### src/rtl/seven_seg_scan_ctrl.sv
// seven_seg_scan_ctrl
//   Time-multiplexes a 4-digit hex value onto a single-digit seven_seg driver.
//   Owns the refresh prescaler, the digit-select counter and a double-buffered
//   display register. New values are taken through a valid/ready handshake into
//   a pending buffer and copied to the active buffer only at a frame boundary
//   (select 3 -> 0), so one pass over the digits never mixes old and new data.
//   While scanning is frozen (scan_en=0) a pending value commits on the next edge.
//
//   Optional build macro: SCAN_ZERO_BLANK_EN
//     defined   -> leading-zero blanking on digits 1..3
//     undefined -> digit_blank tied low, no zero-detect logic
//
// Ports
//   clk            system clock, rising edge
//   rst            asynchronous reset, active high
//   load_valid     load_data valid this cycle
//   load_ready     pending buffer free (combinational, = !pending)
//   load_data      four hex digits, digit0 = [3:0], digit3 = [15:12]
//   scan_en        1 = scan, 0 = freeze on current digit
//   display_value  nibble of the selected digit
//   display_select selected digit index
//   digit_blank    current digit should be blanked
//   frame_done     one-cycle pulse after each frame boundary
module seven_seg_scan_ctrl #(
   parameter int REFRESH_DIV = 50000,
   parameter int CNT_W       = 16
) (
   input  logic        clk,
   input  logic        rst,
   input  logic        load_valid,
   output logic        load_ready,
   input  logic [15:0] load_data,
   input  logic        scan_en,
   output logic [3:0]  display_value,
   output logic [1:0]  display_select,
   output logic        digit_blank,
   output logic        frame_done
);

   localparam logic [CNT_W-1:0] PRESC_TC = CNT_W'(REFRESH_DIV - 1);

   logic [CNT_W-1:0] prescaler;
   logic [15:0]      active_buf;
   logic [15:0]      pend_buf;
   logic             pending;

   logic             tick;
   logic             boundary;
   logic             accept;
   logic             commit;
   logic [1:0]       sel_next;
   logic [15:0]      active_next;
   logic [3:0]       value_next;
   logic             blank_next;

   assign load_ready = !pending;

   always_comb begin
      tick        = scan_en && (prescaler == PRESC_TC);
      boundary    = tick && (display_select == 2'd3);
      accept      = load_valid && !pending;
      // Frozen scanning cannot tear a frame, so commit right away in that case.
      commit      = pending && (boundary || !scan_en);
      sel_next    = tick ? 2'(display_select + 2'd1) : display_select;
      active_next = commit ? pend_buf : active_buf;
   end

   // Outputs are registered from the next select/active so value, select and
   // blank always change on the same edge.
   always_comb begin
      value_next = 4'd0;
      case (sel_next)
         2'd0:    value_next = active_next[3:0];
         2'd1:    value_next = active_next[7:4];
         2'd2:    value_next = active_next[11:8];
         default: value_next = active_next[15:12];
      endcase
   end

`ifdef SCAN_ZERO_BLANK_EN
   logic [3:0] dig_zero;

   always_comb begin
      dig_zero[0] = (active_next[3:0]   == 4'd0);
      dig_zero[1] = (active_next[7:4]   == 4'd0);
      dig_zero[2] = (active_next[11:8]  == 4'd0);
      dig_zero[3] = (active_next[15:12] == 4'd0);
      blank_next  = 1'b0;
      case (sel_next)
         2'd0:    blank_next = 1'b0;
         2'd1:    blank_next = dig_zero[1] && dig_zero[2] && dig_zero[3];
         2'd2:    blank_next = dig_zero[2] && dig_zero[3];
         default: blank_next = dig_zero[3];
      endcase
   end
`else
   assign blank_next = 1'b0;
`endif

   always_ff @(posedge clk or posedge rst) begin
      if (rst) begin
         prescaler      <= '0;
         display_select <= 2'd0;
         active_buf     <= 16'd0;
         pend_buf       <= 16'd0;
         pending        <= 1'b0;
         display_value  <= 4'd0;
         digit_blank    <= 1'b0;
         frame_done     <= 1'b0;
      end else begin
         if (scan_en) begin
            prescaler <= tick ? '0 : prescaler + 1'b1;
         end
         display_select <= sel_next;
         active_buf     <= active_next;
         display_value  <= value_next;
         digit_blank    <= blank_next;
         frame_done     <= boundary;
         // accept only happens with pending=0, so it never collides with commit.
         if (accept) begin
            pend_buf <= load_data;
            pending  <= 1'b1;
         end else if (commit) begin
            pending  <= 1'b0;
         end
      end
   end

endmodule

### config.mk
export PLATFORM = asap7
export DESIGN_NAME = seven_seg_scan_ctrl
export DESIGN_NICKNAME = d
export VERILOG_FILES = /design/src/rtl/seven_seg_scan_ctrl.sv
export SDC_FILE = /design/constraint.sdc
export NUM_CORES = 1
export LEC_CHECK = 0
export ABC_AREA = 1
export BUFFER_PORTS_ARGS = -buffer_cell BUFx4_ASAP7_75t_R
export CAP_MARGIN = 10
export CORE_MARGIN = 2.5
export CORE_UTILIZATION = 60
export CORNER = WC
export DETAILED_ROUTE_END_ITERATION = 8
export PLACE_DENSITY_LB_ADDON = 0.15
export SLEW_MARGIN = 20
export SYNTH_ARGS = -nofsm -noshare
export SYNTH_HDL_FRONTEND = slang
export SYNTH_SLANG_ARGS = --single-unit
### constraint.sdc
# times in ps, capacitances in fF
create_clock -name clk -period 523 [get_ports clk]
set_input_delay 130.75 -clock clk [delete_from_list [all_inputs] [get_ports clk]]
set_output_delay 130.75 -clock clk [all_outputs]
set_load 5 [all_outputs]
==> key figures, run 1 <==
Synthesis
  – Sequential fraction of the synthesis area: 46.4%
  – Top post-synthesis cells by area: DFFASRHQNx1 46%, NAND2x1 8.2%, INVx1 5.5%
  – Synth warn: 1
  – Leading area contributor after synthesis: DFFASRHQNx1
  – Yosys cell types: 32
  – Post-synth top area share: 46.4%
  – Cells after synthesis: 324
  – Synth async-reset ratio: 100%
  – Post-Syn Area: 45.7 µm²
  – Top FF cell, synth: DFFASRHQNx1
  – #FFs+latches synth: 56
  – Syn avg cell area: 0.141 µm²

CTS
  – Post-CTS Setup Repair Bufs: 0
  – Num CTS Buffers: 5
  – TritonCTS clock tree: done
  – Clock slew at reported path FFs: 82 ps
  – H-tree Lvls: 2
  – Clock latency on the worst-skew pair: 95 ps
  – Clock sink total: 56
  – Clk buf depth: 2
  – Cts hold-fix bufs: 0
  – Root buffer cell: BUFx2
  – Post-CTS resize count: 0

GRT
  – Pin count of the biggest net entering global routing: 32
  – Global Route Usage Sum: 5.13%
  – Global-route wire length before repair: 1.29 mm
  – Vias in the first global route: 2,581
  – Grt ovf: 0

Die
  – Core box area: 72.3 µm²
  – Die boundary width: 13.7 µm
  – Initial Utilization: 63.2%
  – Die H: 13.7 µm
  – Top-Level Pins: 29
  – # rows: 31
  – Die ar.: 188 µm²

Setup path
  – Nature of the critical path endpoint: register
  – R2R Path Start: prescaler[5]
  – FF-to-FF setup slack: 38 ps
  – FF-to-FF path depth: 10
  – Critical path fanouts, max: 18
  – Critical path class: register to register
  – Req. time, crit path: 589 ps
  – Critical R2R Capture: display_value[2]
  – CP startpoint kind: register
  – CP arrival: 551 ps

Route
  – Initial DRC Count: 64
  – Vias per cell: 5.87
  – Drt drc: 0
  – Total routed wirelength: 771 µm
  – DRT antenna net count: 0
  – Drt wl/cell: 1.64 µm
  – Total number of vias: 2,754
  – Pre-antenna DRT Iters: 4

STA
  – Final setup vio count: 0
  – Number of hold violations in the final report: 0
  – RSZ-0062 raised after global routing: false
  – Final Slew Violations: 0
  – Clock Skew: 13.8 ps
  – Fin crit share: 92.8%
  – Fin crit period: 485 ps
  – Total negative slack: 0 ps
  – Rel. slew slack: 31.8%
  – Least-Margin Pin Slew: 218 ps
  – Max Freq: 2060 MHz

Worst hold path
  – Min-delay worst type: input pin to register
  – Worst Hold Path EP: pend_buf[14]
  – WHS Path Cells: 2
  – Hold Startpoint: load_data[14]

Cells and area
  – Layout Nets: 426
  – Design area: 52.9 µm²
  – N_diodes: 0
  – Fraction of layout cells with a size suffix above 1: 19.2%
  – P&R area growth vs syn: 15.7%

Job
  – Max Cap Violations: 0

Place
  – Placer congestion estimate: 0.570
  – Port bufs: 27
  – Post-Place Cell Area: 52.0 µm²
  – DPL Wire Length: 629 µm

Status
  – Status: completed

Power and ir drop
  – Total Power: 0.000380 W
  – Peak supply drop: 2.51 mV
  – Leak: 474 nW
  – Pwr dens: 7190 nW/µm²
==> sequential cells by signal, summed over array words and instances (netlist names) <==
name and flops:
active_buf 16, display_select 2, display_value 4, frame_done 1, pend_buf 16, pending 1
prescaler 16
==> cells in the final DEF, fill, tap and decap left out, types with 2 or more instances in the layout <==
master and instances:
AND2x2 4, AND3x2 3, BUFx4 27, DFFASRHQNx1 56, AND3x1 20, NAND2x1 43
BUFx6f 2, OA21x2 3, TIEHIx1 56, NOR3x1 2, INVx1 56, NAND3x1 6
OAI21x1 21, AND2x4 3, BUFx2 7, AOI21x1 20, NAND2x2 5, INVx2 5
XOR2x2 7, NOR2x1 28, AO21x1 17
==> worst max-delay path by stage <==
stage,start,endpoint,slack (ps),cells after the start
final,prescaler[5],display_value[2],38,10
after global routing,prescaler[5],display_value[1],16,10
after CTS,prescaler[5],display_value[2],40,10
after detailed placement,scan_en,display_value[2],18,11
after global placement,scan_en,display_value[2],23,11
after floorplan,scan_en,display_value[2],63,11
==> synth_stat cells (5+ instances only) <==
cell type and instances:
AND3x1 20, AO21x1 17, AOI21x1 20, BUFx2 7
BUFx6f 5, DFFASRHQNx1 56, INVx1 57, NAND2x1 43
NAND2x2 5, NAND3x1 6, NOR2x1 28, OAI21x1 21
XOR2x2 7
==> cell families (layout without fill, tap and decap cells) <==
group | Yosys count | in the layout | share of synthesized area (%)
and+or+nand+nor | 122 | 122 | 27.1
DFF | 56 | 56 | 46.4
xor gates and xnor gates | 8 | 8 | 2.81
AOI/OAI and AO/OA | 62 | 62 | 14.6
other | 2 | 57 | 0.191
buffers and inverters | 74 | 102 | 8.84
==> critical path, stage by stage (launching register included) <==
cell and delay, ps:
DFFASRHQNx1 148, NAND2x2 28, INVx1 21, AND3x4 49, NAND3x2 21, AOI21x1 36, BUFx6f 55, NAND2x1 32
AOI21x1 25, NOR2x1 22, AOI21x1 19
==> metal layers <==
layer  track usage (%)  wire length [µm]  vias to the layer above
M7                   0                 0                        -
M6                   0                 0                        0
M5                1.41                23                        0
M4                2.00                79                       15
M3                9.38               356                      133
M2                12.3               312                     1504
M1                   -                 -                     1102
==> layout make-up <==
cell class | instances | area [µm²]
Clock buffer | 5 | 0.365
Clock inverter | 3 | 0.525
Fill cell | 395 | 19.4
Inverter | 62 | 2.81
Multi-Input combinational cell | 192 | 20.4
Sequential cell | 56 | 21.2
Tap cell | 62 | 1.81
Tie cell | 57 | 2.49
Timing Repair Buffer | 32 | 3.31
==> power by group <==
| group | internal, W | leakage, nW | total (W) | switching (W) |
|---|---|---|---|---|
| logic | 0.0000671 | 335 | 0.000165 | 0.0000978 |
| registers | 0.000146 | 129 | 0.000169 | 0.0000225 |
| clock network | 0.0000114 | 10.1 | 0.0000460 | 0.0000346 |
==> per-stage QoR <==
stage	utilization [%]	setup WS (ps)	std cells	hold WS (ps)
after floorplan	-	62.7	379	78.7
after global placement	71.9	22.7	461	81.8
after detailed placement	71.9	17.6	461	82.5
after CTS	73.1	39.6	469	62.7
after global routing	73.1	16.2	469	55.0
final	73.1	37.7	469	63.2
Note: power is estimated with default switching activity, not from simulation.
==> run 2, diff against run 1 <==
--- a/config.mk
+++ b/config.mk
@@ -8,7 +8,6 @@
 export ABC_AREA = 1
 export BUFFER_PORTS_ARGS = -buffer_cell BUFx4_ASAP7_75t_R
 export CAP_MARGIN = 10
-export CORE_MARGIN = 2.5
 export CORE_UTILIZATION = 60
 export CORNER = WC
 export DETAILED_ROUTE_END_ITERATION = 8
==> constraint.sdc (replaced) <==
# times in ps, capacitances in fF
create_clock -name clk -period 523 [get_ports clk]
set_input_delay 26.15 -clock clk [delete_from_list [all_inputs] [get_ports clk]]
set_output_delay 26.15 -clock clk [all_outputs]
set_load 5 [all_outputs]
==> run 2 against run 1 <==
Net effect:
- first-iteration DRC count fell by 3.1%
- global-route usage rose by 3.6 points
- critical endpoint is now display_value[3]
- via count rose by 6.2%
- register-to-register slack got worse by 5 ps
- largest cell class unchanged
- maximum frequency fell by 1.1%
- hold slack got worse by 63 ps
- power rose by 1.3%
- cell area rose by 3.5%
- critical path depth did not move
- utilization fell by 0.26 points
- non-clock buffer count rose by 27
- clock-buffer cell count rose by 1
==> key figures, run 2 (synthesis results as in run 1) <==
Status
  – Status: completed (unchanged)

Cells and area
  – Reg area: 21.2 µm² (unchanged)
  – Fraction of layout cells with a size suffix above 1: 24.2% (was 19.2%)
  – Layout Nets: 453 (was 426)
  – Area used by multi-input combinational logic: 20.4 µm² (unchanged)
  – Largest regs: active_buf: 16 flops, pend_buf: 16 flops, prescaler: 16 flops (unchanged)
  – N_diodes: 0 (unchanged)
  – Number of fill cells: 395 (unchanged)
  – P&R area growth vs syn: 19.8% (was 15.7%)
  – Most frequent cells in the layout: 56 x INVx1, 56 x DFFASRHQNx1, 56 x TIEHIx1 (unchanged)
  – Non-Filler Instances: 498 (was 469)

Setup path
  – Cell depth of the worst setup path: 10 (unchanged)
  – Critical path fanouts, max: 17 (was 18)
  – Req. time, crit path: 587 ps (was 589 ps)
  – Critical R2R Capture: display_value[3] (was display_value[2])
  – FF-to-FF path depth: 10 (unchanged)
  – R2R Path Start: prescaler[5] (unchanged)
  – Setup crit end: display_value[3] (was display_value[2])
  – Critical Path Start: prescaler[5] (unchanged)
  – FF-to-FF setup slack: 32 ps (was 38 ps)
  – Nature of the critical path endpoint: register (unchanged)
  – CP arrival: 554 ps (was 551 ps)
  – Critical path class: register to register (unchanged)
  – CP cell instances: NAND2x2 -> INVx1 -> AND3x4 -> NAND3x2 -> AOI21x1 -> BUFx6f -> NAND2x1 -> AOI21x1 -> NOR2x1 -> NAND2x1 (was NAND2x2 -> INVx1 -> AND3x4 -> NAND3x2 -> AOI21x1 -> BUFx6f -> NAND2x1 -> AOI21x1 -> NOR2x1 -> AOI21x1)
  – Slowest cell on the critical path: DFFASRHQNx1 (unchanged)
  – CP startpoint kind: register (unchanged)
  – Family with the most delay on the worst path: simple AND/OR/NAND/NOR gates (unchanged)
  – CP max stage delay: 143 ps (was 148 ps)
  – Buf/Inv on CP: 2 (unchanged)

STA
  – Fin crit period: 491 ps (was 485 ps)
  – Final Slew Violations: 0 (unchanged)
  – Clock Skew: 9.84 ps (was 13.8 ps)
  – RSZ-0062 raised after global routing: false (unchanged)
  – Final setup vio count: 0 (unchanged)
  – Number of hold violations in the final report: 0 (unchanged)
  – Max Freq: 2040 MHz (was 2060 MHz)
  – Rel. slew slack: 42.0% (was 31.8%)
  – Total negative slack: 0 ps (unchanged)
  – Worst hold slack: 0.377 ps (was 63.2 ps)
  – Least-Margin Pin Slew: 186 ps (was 218 ps)
  – Fin crit share: 93.8% (was 92.8%)

CTS
  – Post-CTS resize count: 0 (unchanged)
  – Cts hold-fix bufs: 19 (was 0)
  – TritonCTS clock tree: done (unchanged)
  – Clk buf depth: 2 (unchanged)
  – Clock slew at reported path FFs: 75 ps (was 82 ps)
  – Root buffer cell: BUFx2 (unchanged)
  – Clock sink total: 56 (unchanged)
  – Post-CTS Setup Repair Bufs: 0 (unchanged)
  – Num CTS Buffers: 5 (unchanged)
  – Clock latency on the worst-skew pair: 89 ps (was 95 ps)
  – H-tree Lvls: 2 (unchanged)

Place
  – DPL Wire Length: 567 µm (was 629 µm)
  – Placed instance count: 466 (was 461)
  – Placer congestion estimate: 0.541 (was 0.570)
  – Port bufs: 27 (unchanged)

Job
  – Max Cap Violations: 0 (unchanged)

Die
  – Die H: 10.7 µm (was 13.7 µm)
  – Die boundary width: 10.7 µm (was 13.7 µm)
  – Core box area: 75.1 µm² (was 72.3 µm²)
  – Die ar.: 115 µm² (was 188 µm²)
  – # rows: 32 (was 31)
  – Initial Utilization: 60.8% (was 63.2%)
  – Top-Level Pins: 29 (unchanged)

Power and ir drop
  – Leak: 502 nW (was 474 nW)
  – Total Power: 0.000385 W (was 0.000380 W)
  – Pwr dens: 7040 nW/µm² (was 7190 nW/µm²)
  – Peak supply drop: 2.17 mV (was 2.51 mV)

Route
  – Drt drc: 0 (unchanged)
  – Total number of vias: 2,924 (was 2,754)
  – Pre-antenna DRT Iters: 2 (was 4)
  – Vias per cell: 5.87 (about the same)
  – Drt wl/cell: 1.51 µm (was 1.64 µm)
  – Initial DRC Count: 62 (was 64)
  – DRT antenna net count: 0 (unchanged)
  – Total routed wirelength: 753 µm (was 771 µm)

GRT
  – Pin count of the biggest net entering global routing: 38 (was 32)
  – Global-route wire length before repair: 1.27 mm (was 1.29 mm)
  – Grt ovf: 0 (unchanged)
  – Vias in the first global route: 2,823 (was 2,581)
  – Global Route Usage Sum: 8.68% (was 5.13%)

Worst hold path
  – Min-delay worst type: input pin to asynchronous set/reset pin (was input pin to register)
[run 2: final cells by class]
class | instances | area share [%]
Inverter | 62 | 5.17
Timing Repair Buffer | 59 | 9.59
Tie cell | 57 | 4.55
Clock inverter | 2 | 0.293
Sequential cell | 56 | 38.8
Tap cell | 64 | 3.41
Multi-Input combinational cell | 192 | 37.2
Clock buffer | 6 | 1.04
[run 2: routing by layer]
metal / wire length (µm) / track usage (%) / part of all wire [%]
M7: 0 / 0 / 0
M6: 0 / 0 / 0
M5: 22 / 2.12 / 2.9
M4: 66 / 2.37 / 8.8
M3: 361 / 16.9 / 48
M2: 303 / 21.4 / 40
[run 2: power breakdown]
part            total, W  switching [W]  internal [W]
clock          0.0000468      0.0000311     0.0000157
combinational   0.000170      0.0000993     0.0000706
sequential      0.000168      0.0000217      0.000146
total           0.000385       0.000152      0.000233
[run 2: worst min path at each step]
stage,from,end,cells after the start
CTS,load_valid,pend_buf[12],3
finish,rst,prescaler[3],3
global placement,load_data[14],pend_buf[14],2
detailed placement,load_data[14],pend_buf[14],2
floorplan,load_data[14],pend_buf[14],1
global route,load_data[11],pend_buf[11],4
[run 2: worst register-to-register path: stages (launching register included)]
cell         delay (ps)
DFFASRHQNx1         143
NAND2x2              28
INVx1                20
AND3x4               49
NAND3x2              21
AOI21x1              43
BUFx6f               57
NAND2x1              34
AOI21x1              25
NOR2x1               26
NAND2x1              21
[run 2: per-stage QoR]
stage	worst slack (ps)	utilization, %	cell area (µm²)
6_report	32.4	72.9	54.7
5_1_grt	18.7	72.9	54.7
4_1_cts	34.6	72.4	54.4
3_5_place_dp	49.0	69.6	52.3
3_3_place_gp	57.4	69.6	52.3
2_1_floorplan	69.8	-	48.1
==> run 3, diff against run 2 <==
==> constraint.sdc (replaced) <==
# times in ps, capacitances in fF
create_clock -name clk -period 523 [get_ports clk]
set_input_delay 52.3 -clock clk [delete_from_list [all_inputs] [get_ports clk]]
set_output_delay 52.3 -clock clk [all_outputs]
set_load 5 [all_outputs]
==> run 3 against run 2 <==
Net effect:
- critical path depth stayed put
- die area stayed put
- sequential share of layout area is 1.2 points higher
- hold slack better by 3.8 ps
- via count is 2.0% lower
- register-to-register slack better by 5 ps
- final cell count is 4.2% lower
- power is 2.1% lower
- non-clock buffer count is 21 lower
- first-iteration DRC count is 23% lower
- critical path type unchanged
- critical endpoint is now display_value[1]
==> key figures, run 3 (synthesis results as in run 1) <==
STA
  – Least-Margin Pin Slew: 182 ps (was 186 ps)
  – Fin crit share: 92.8% (was 93.8%)
  – Fin crit period: 485 ps (was 491 ps)
  – Max Freq: 2060 MHz (was 2040 MHz)
  – RSZ-0062 raised after global routing: false (unchanged)
  – Total negative slack: 0 ps (unchanged)
  – Number of hold violations in the final report: 0 (unchanged)
  – Rel. slew slack: 43.0% (was 42.0%)
  – Final Slew Violations: 0 (unchanged)
  – Final setup vio count: 0 (unchanged)
  – Clock Skew: 11.1 ps (was 9.84 ps)

CTS
  – Num CTS Buffers: 5 (unchanged)
  – Post-CTS Setup Repair Bufs: 0 (unchanged)
  – Clock sink total: 56 (unchanged)
  – Post-CTS resize count: 0 (unchanged)
  – TritonCTS clock tree: done (unchanged)
  – Clk buf depth: 2 (unchanged)
  – Clock slew at reported path FFs: 82 ps (was 75 ps)
  – H-tree Lvls: 2 (unchanged)
  – Clock latency on the worst-skew pair: 92 ps (was 89 ps)
  – Root buffer cell: BUFx2 (unchanged)

GRT
  – Vias in the first global route: 2,695 (was 2,823)
  – Pin count of the biggest net entering global routing: 38 (unchanged)
  – Grt ovf: 0 (unchanged)
  – Global Route Usage Sum: 8.24% (was 8.68%)
  – Global-route wire length before repair: 1.21 mm (was 1.27 mm)

Setup path
  – Nature of the critical path endpoint: register (unchanged)
  – CP arrival: 550 ps (was 554 ps)
  – Critical Path Start: prescaler[1] (was prescaler[5])
  – Critical path fanouts, max: 18 (was 17)
  – FF-to-FF path depth: 10 (unchanged)
  – Req. time, crit path: 588 ps (was 587 ps)
  – FF-to-FF setup slack: 38 ps (was 32 ps)
  – CP startpoint kind: register (unchanged)
  – CP max stage delay: 129 ps (was 143 ps)
  – Slowest cell on the critical path: DFFASRHQNx1 (unchanged)
  – Critical path class: register to register (unchanged)
  – CP cell instances: NOR2x1 -> NAND2x2 -> NOR3x2 -> NAND3x2 -> AOI21x1 -> BUFx6f -> NAND2x1 -> AOI21x1 -> NOR2x1 -> NAND2x1 (was NAND2x2 -> INVx1 -> AND3x4 -> NAND3x2 -> AOI21x1 -> BUFx6f -> NAND2x1 -> AOI21x1 -> NOR2x1 -> NAND2x1)
  – R2R Path Start: prescaler[1] (was prescaler[5])
  – Critical R2R Capture: display_value[1] (was display_value[3])
  – Setup crit end: display_value[1] (was display_value[3])

Power and ir drop
  – Pwr dens: 7110 nW/µm² (was 7040 nW/µm²)
  – Peak supply drop: 2.03 mV (was 2.17 mV)
  – Leak: 478 nW (was 502 nW)

Place
  – Post-Place Cell Area: 52.1 µm² (was 52.3 µm²)
  – Placer congestion estimate: 0.535 (was 0.541)
  – DPL Wire Length: 566 µm (was 567 µm)
  – Port bufs: 27 (unchanged)

Route
  – M3 wire length: 344 µm (was 361 µm)
  – DRT antenna net count: 0 (unchanged)
  – Total number of vias: 2,866 (was 2,924)
  – Drt drc: 0 (unchanged)
  – Vias per cell: 6.01 (was 5.87)
  – Pre-antenna DRT Iters: 3 (was 2)
  – Total routed wirelength: 721 µm (was 753 µm)
  – Drt wl/cell: 1.51 µm (about the same)
  – Uppermost routed layer: M5 (unchanged)
  – M4 Routed Length: 63 µm (was 66 µm)
  – Initial DRC Count: 48 (was 62)
  – Wl on M2: 297 µm (was 303 µm)

Die
  – Die ar.: 115 µm² (unchanged)
  – Die H: 10.7 µm (unchanged)
  – # rows: 32 (unchanged)
  – Die boundary width: 10.7 µm (unchanged)
  – Core box area: 75.1 µm² (unchanged)
  – Initial Utilization: 60.8% (unchanged)
  – Top-Level Pins: 29 (unchanged)

Cells and area
  – Reg area: 21.2 µm² (unchanged)
  – Fraction of layout cells with a size suffix above 1: 20.3% (was 24.2%)
  – N_diodes: 0 (unchanged)
  – Most frequent cells in the layout: 56 x INVx1, 56 x DFFASRHQNx1, 56 x TIEHIx1 (unchanged)
  – Layout Nets: 432 (was 453)
  – Number of fill cells: 419 (was 395)
  – Area used by multi-input combinational logic: 20.4 µm² (unchanged)
  – Largest regs: active_buf: 16 flops, pend_buf: 16 flops, prescaler: 16 flops (unchanged)
  – Design area: 53.1 µm² (was 54.7 µm²)
  – P&R area growth vs syn: 16.1% (was 19.8%)

Job
  – Max Cap Violations: 0 (unchanged)

Worst hold path
  – Min-delay worst type: input pin to register (was input pin to asynchronous set/reset pin)
  – Hold Startpoint: load_data[13]

Status
  – Status: completed (unchanged)
==> run 3: cell types whose count changed in the layout (fill, tap and decap cells not counted), sizes merged <==
cell and change:
BUF -22, INV +1
==> run 3: repair_timing <==
action                                 in CTS  in global routing
hold buffers                                2                  3
endpoints found under the hold margin      20                  3
setup endpoints to repair                   0                  0
==> run 3: metal layers <==
metal	vias up	GRT usage (%)
M4	17	2.40
M3	142	15.6
M2	1593	21.0
M5	0	1.79
M6	0	0
M1	1114	-
M7	-	0
==> run 3: worst min path at each step <==
stage / end / slack, ps / depth (start not counted)
3_3_place_gp: active_buf[9] / 81 / 1
3_5_place_dp: active_buf[9] / 82 / 1
2_1_floorplan: pend_buf[14] / 63 / 1
5_1_grt: pend_buf[13] / 0.2 / 3
4_1_cts: pend_buf[9] / 4 / 3
6_report: pend_buf[13] / 4 / 3
==> run 3: worst max-delay path, delay by kind of cell, from the launching register on <==
family,cells,cell delay (ps)
simple gates,7,208
flops,1,129
compound gates,2,60
buf+inv,1,55
==> run 3: layout make-up <==
class                           count  area share (%)
Clock buffer                        5           0.687
Clock inverter                      3           0.522
Tie cell                           57            4.70
Multi-Input combinational cell    192            38.3
Inverter                           62            5.30
Tap cell                           64            3.52
Timing Repair Buffer               38            6.95
Sequential cell                    56            40.0
==> run 3: per-stage QoR <==
step / hold WS, ps / cells / total power, W / setup WS, ps / util (%)
5_1_grt: 0.225 / 477 / 0.000392 / 16.6 / 70.7
4_1_cts: 3.91 / 474 / 0.000378 / 36.1 / 70.4
3_5_place_dp: 82.4 / 464 / 0.000336 / 51.6 / 69.3
3_3_place_gp: 81.2 / 464 / 0.000334 / 57.7 / 69.3
2_1_floorplan: 62.9 / 379 / 0.000316 / 69.8 / -
6_report: 4.19 / 477 / 0.000377 / 37.6 / 70.7
==> run 3: power by group <==
group | internal, W | leakage [nW] | switching, W
Combinational | 0.0000678 | 339 | 0.0000965
Clock | 0.0000109 | 9.31 | 0.0000328
Sequential | 0.000146 | 129 | 0.0000224
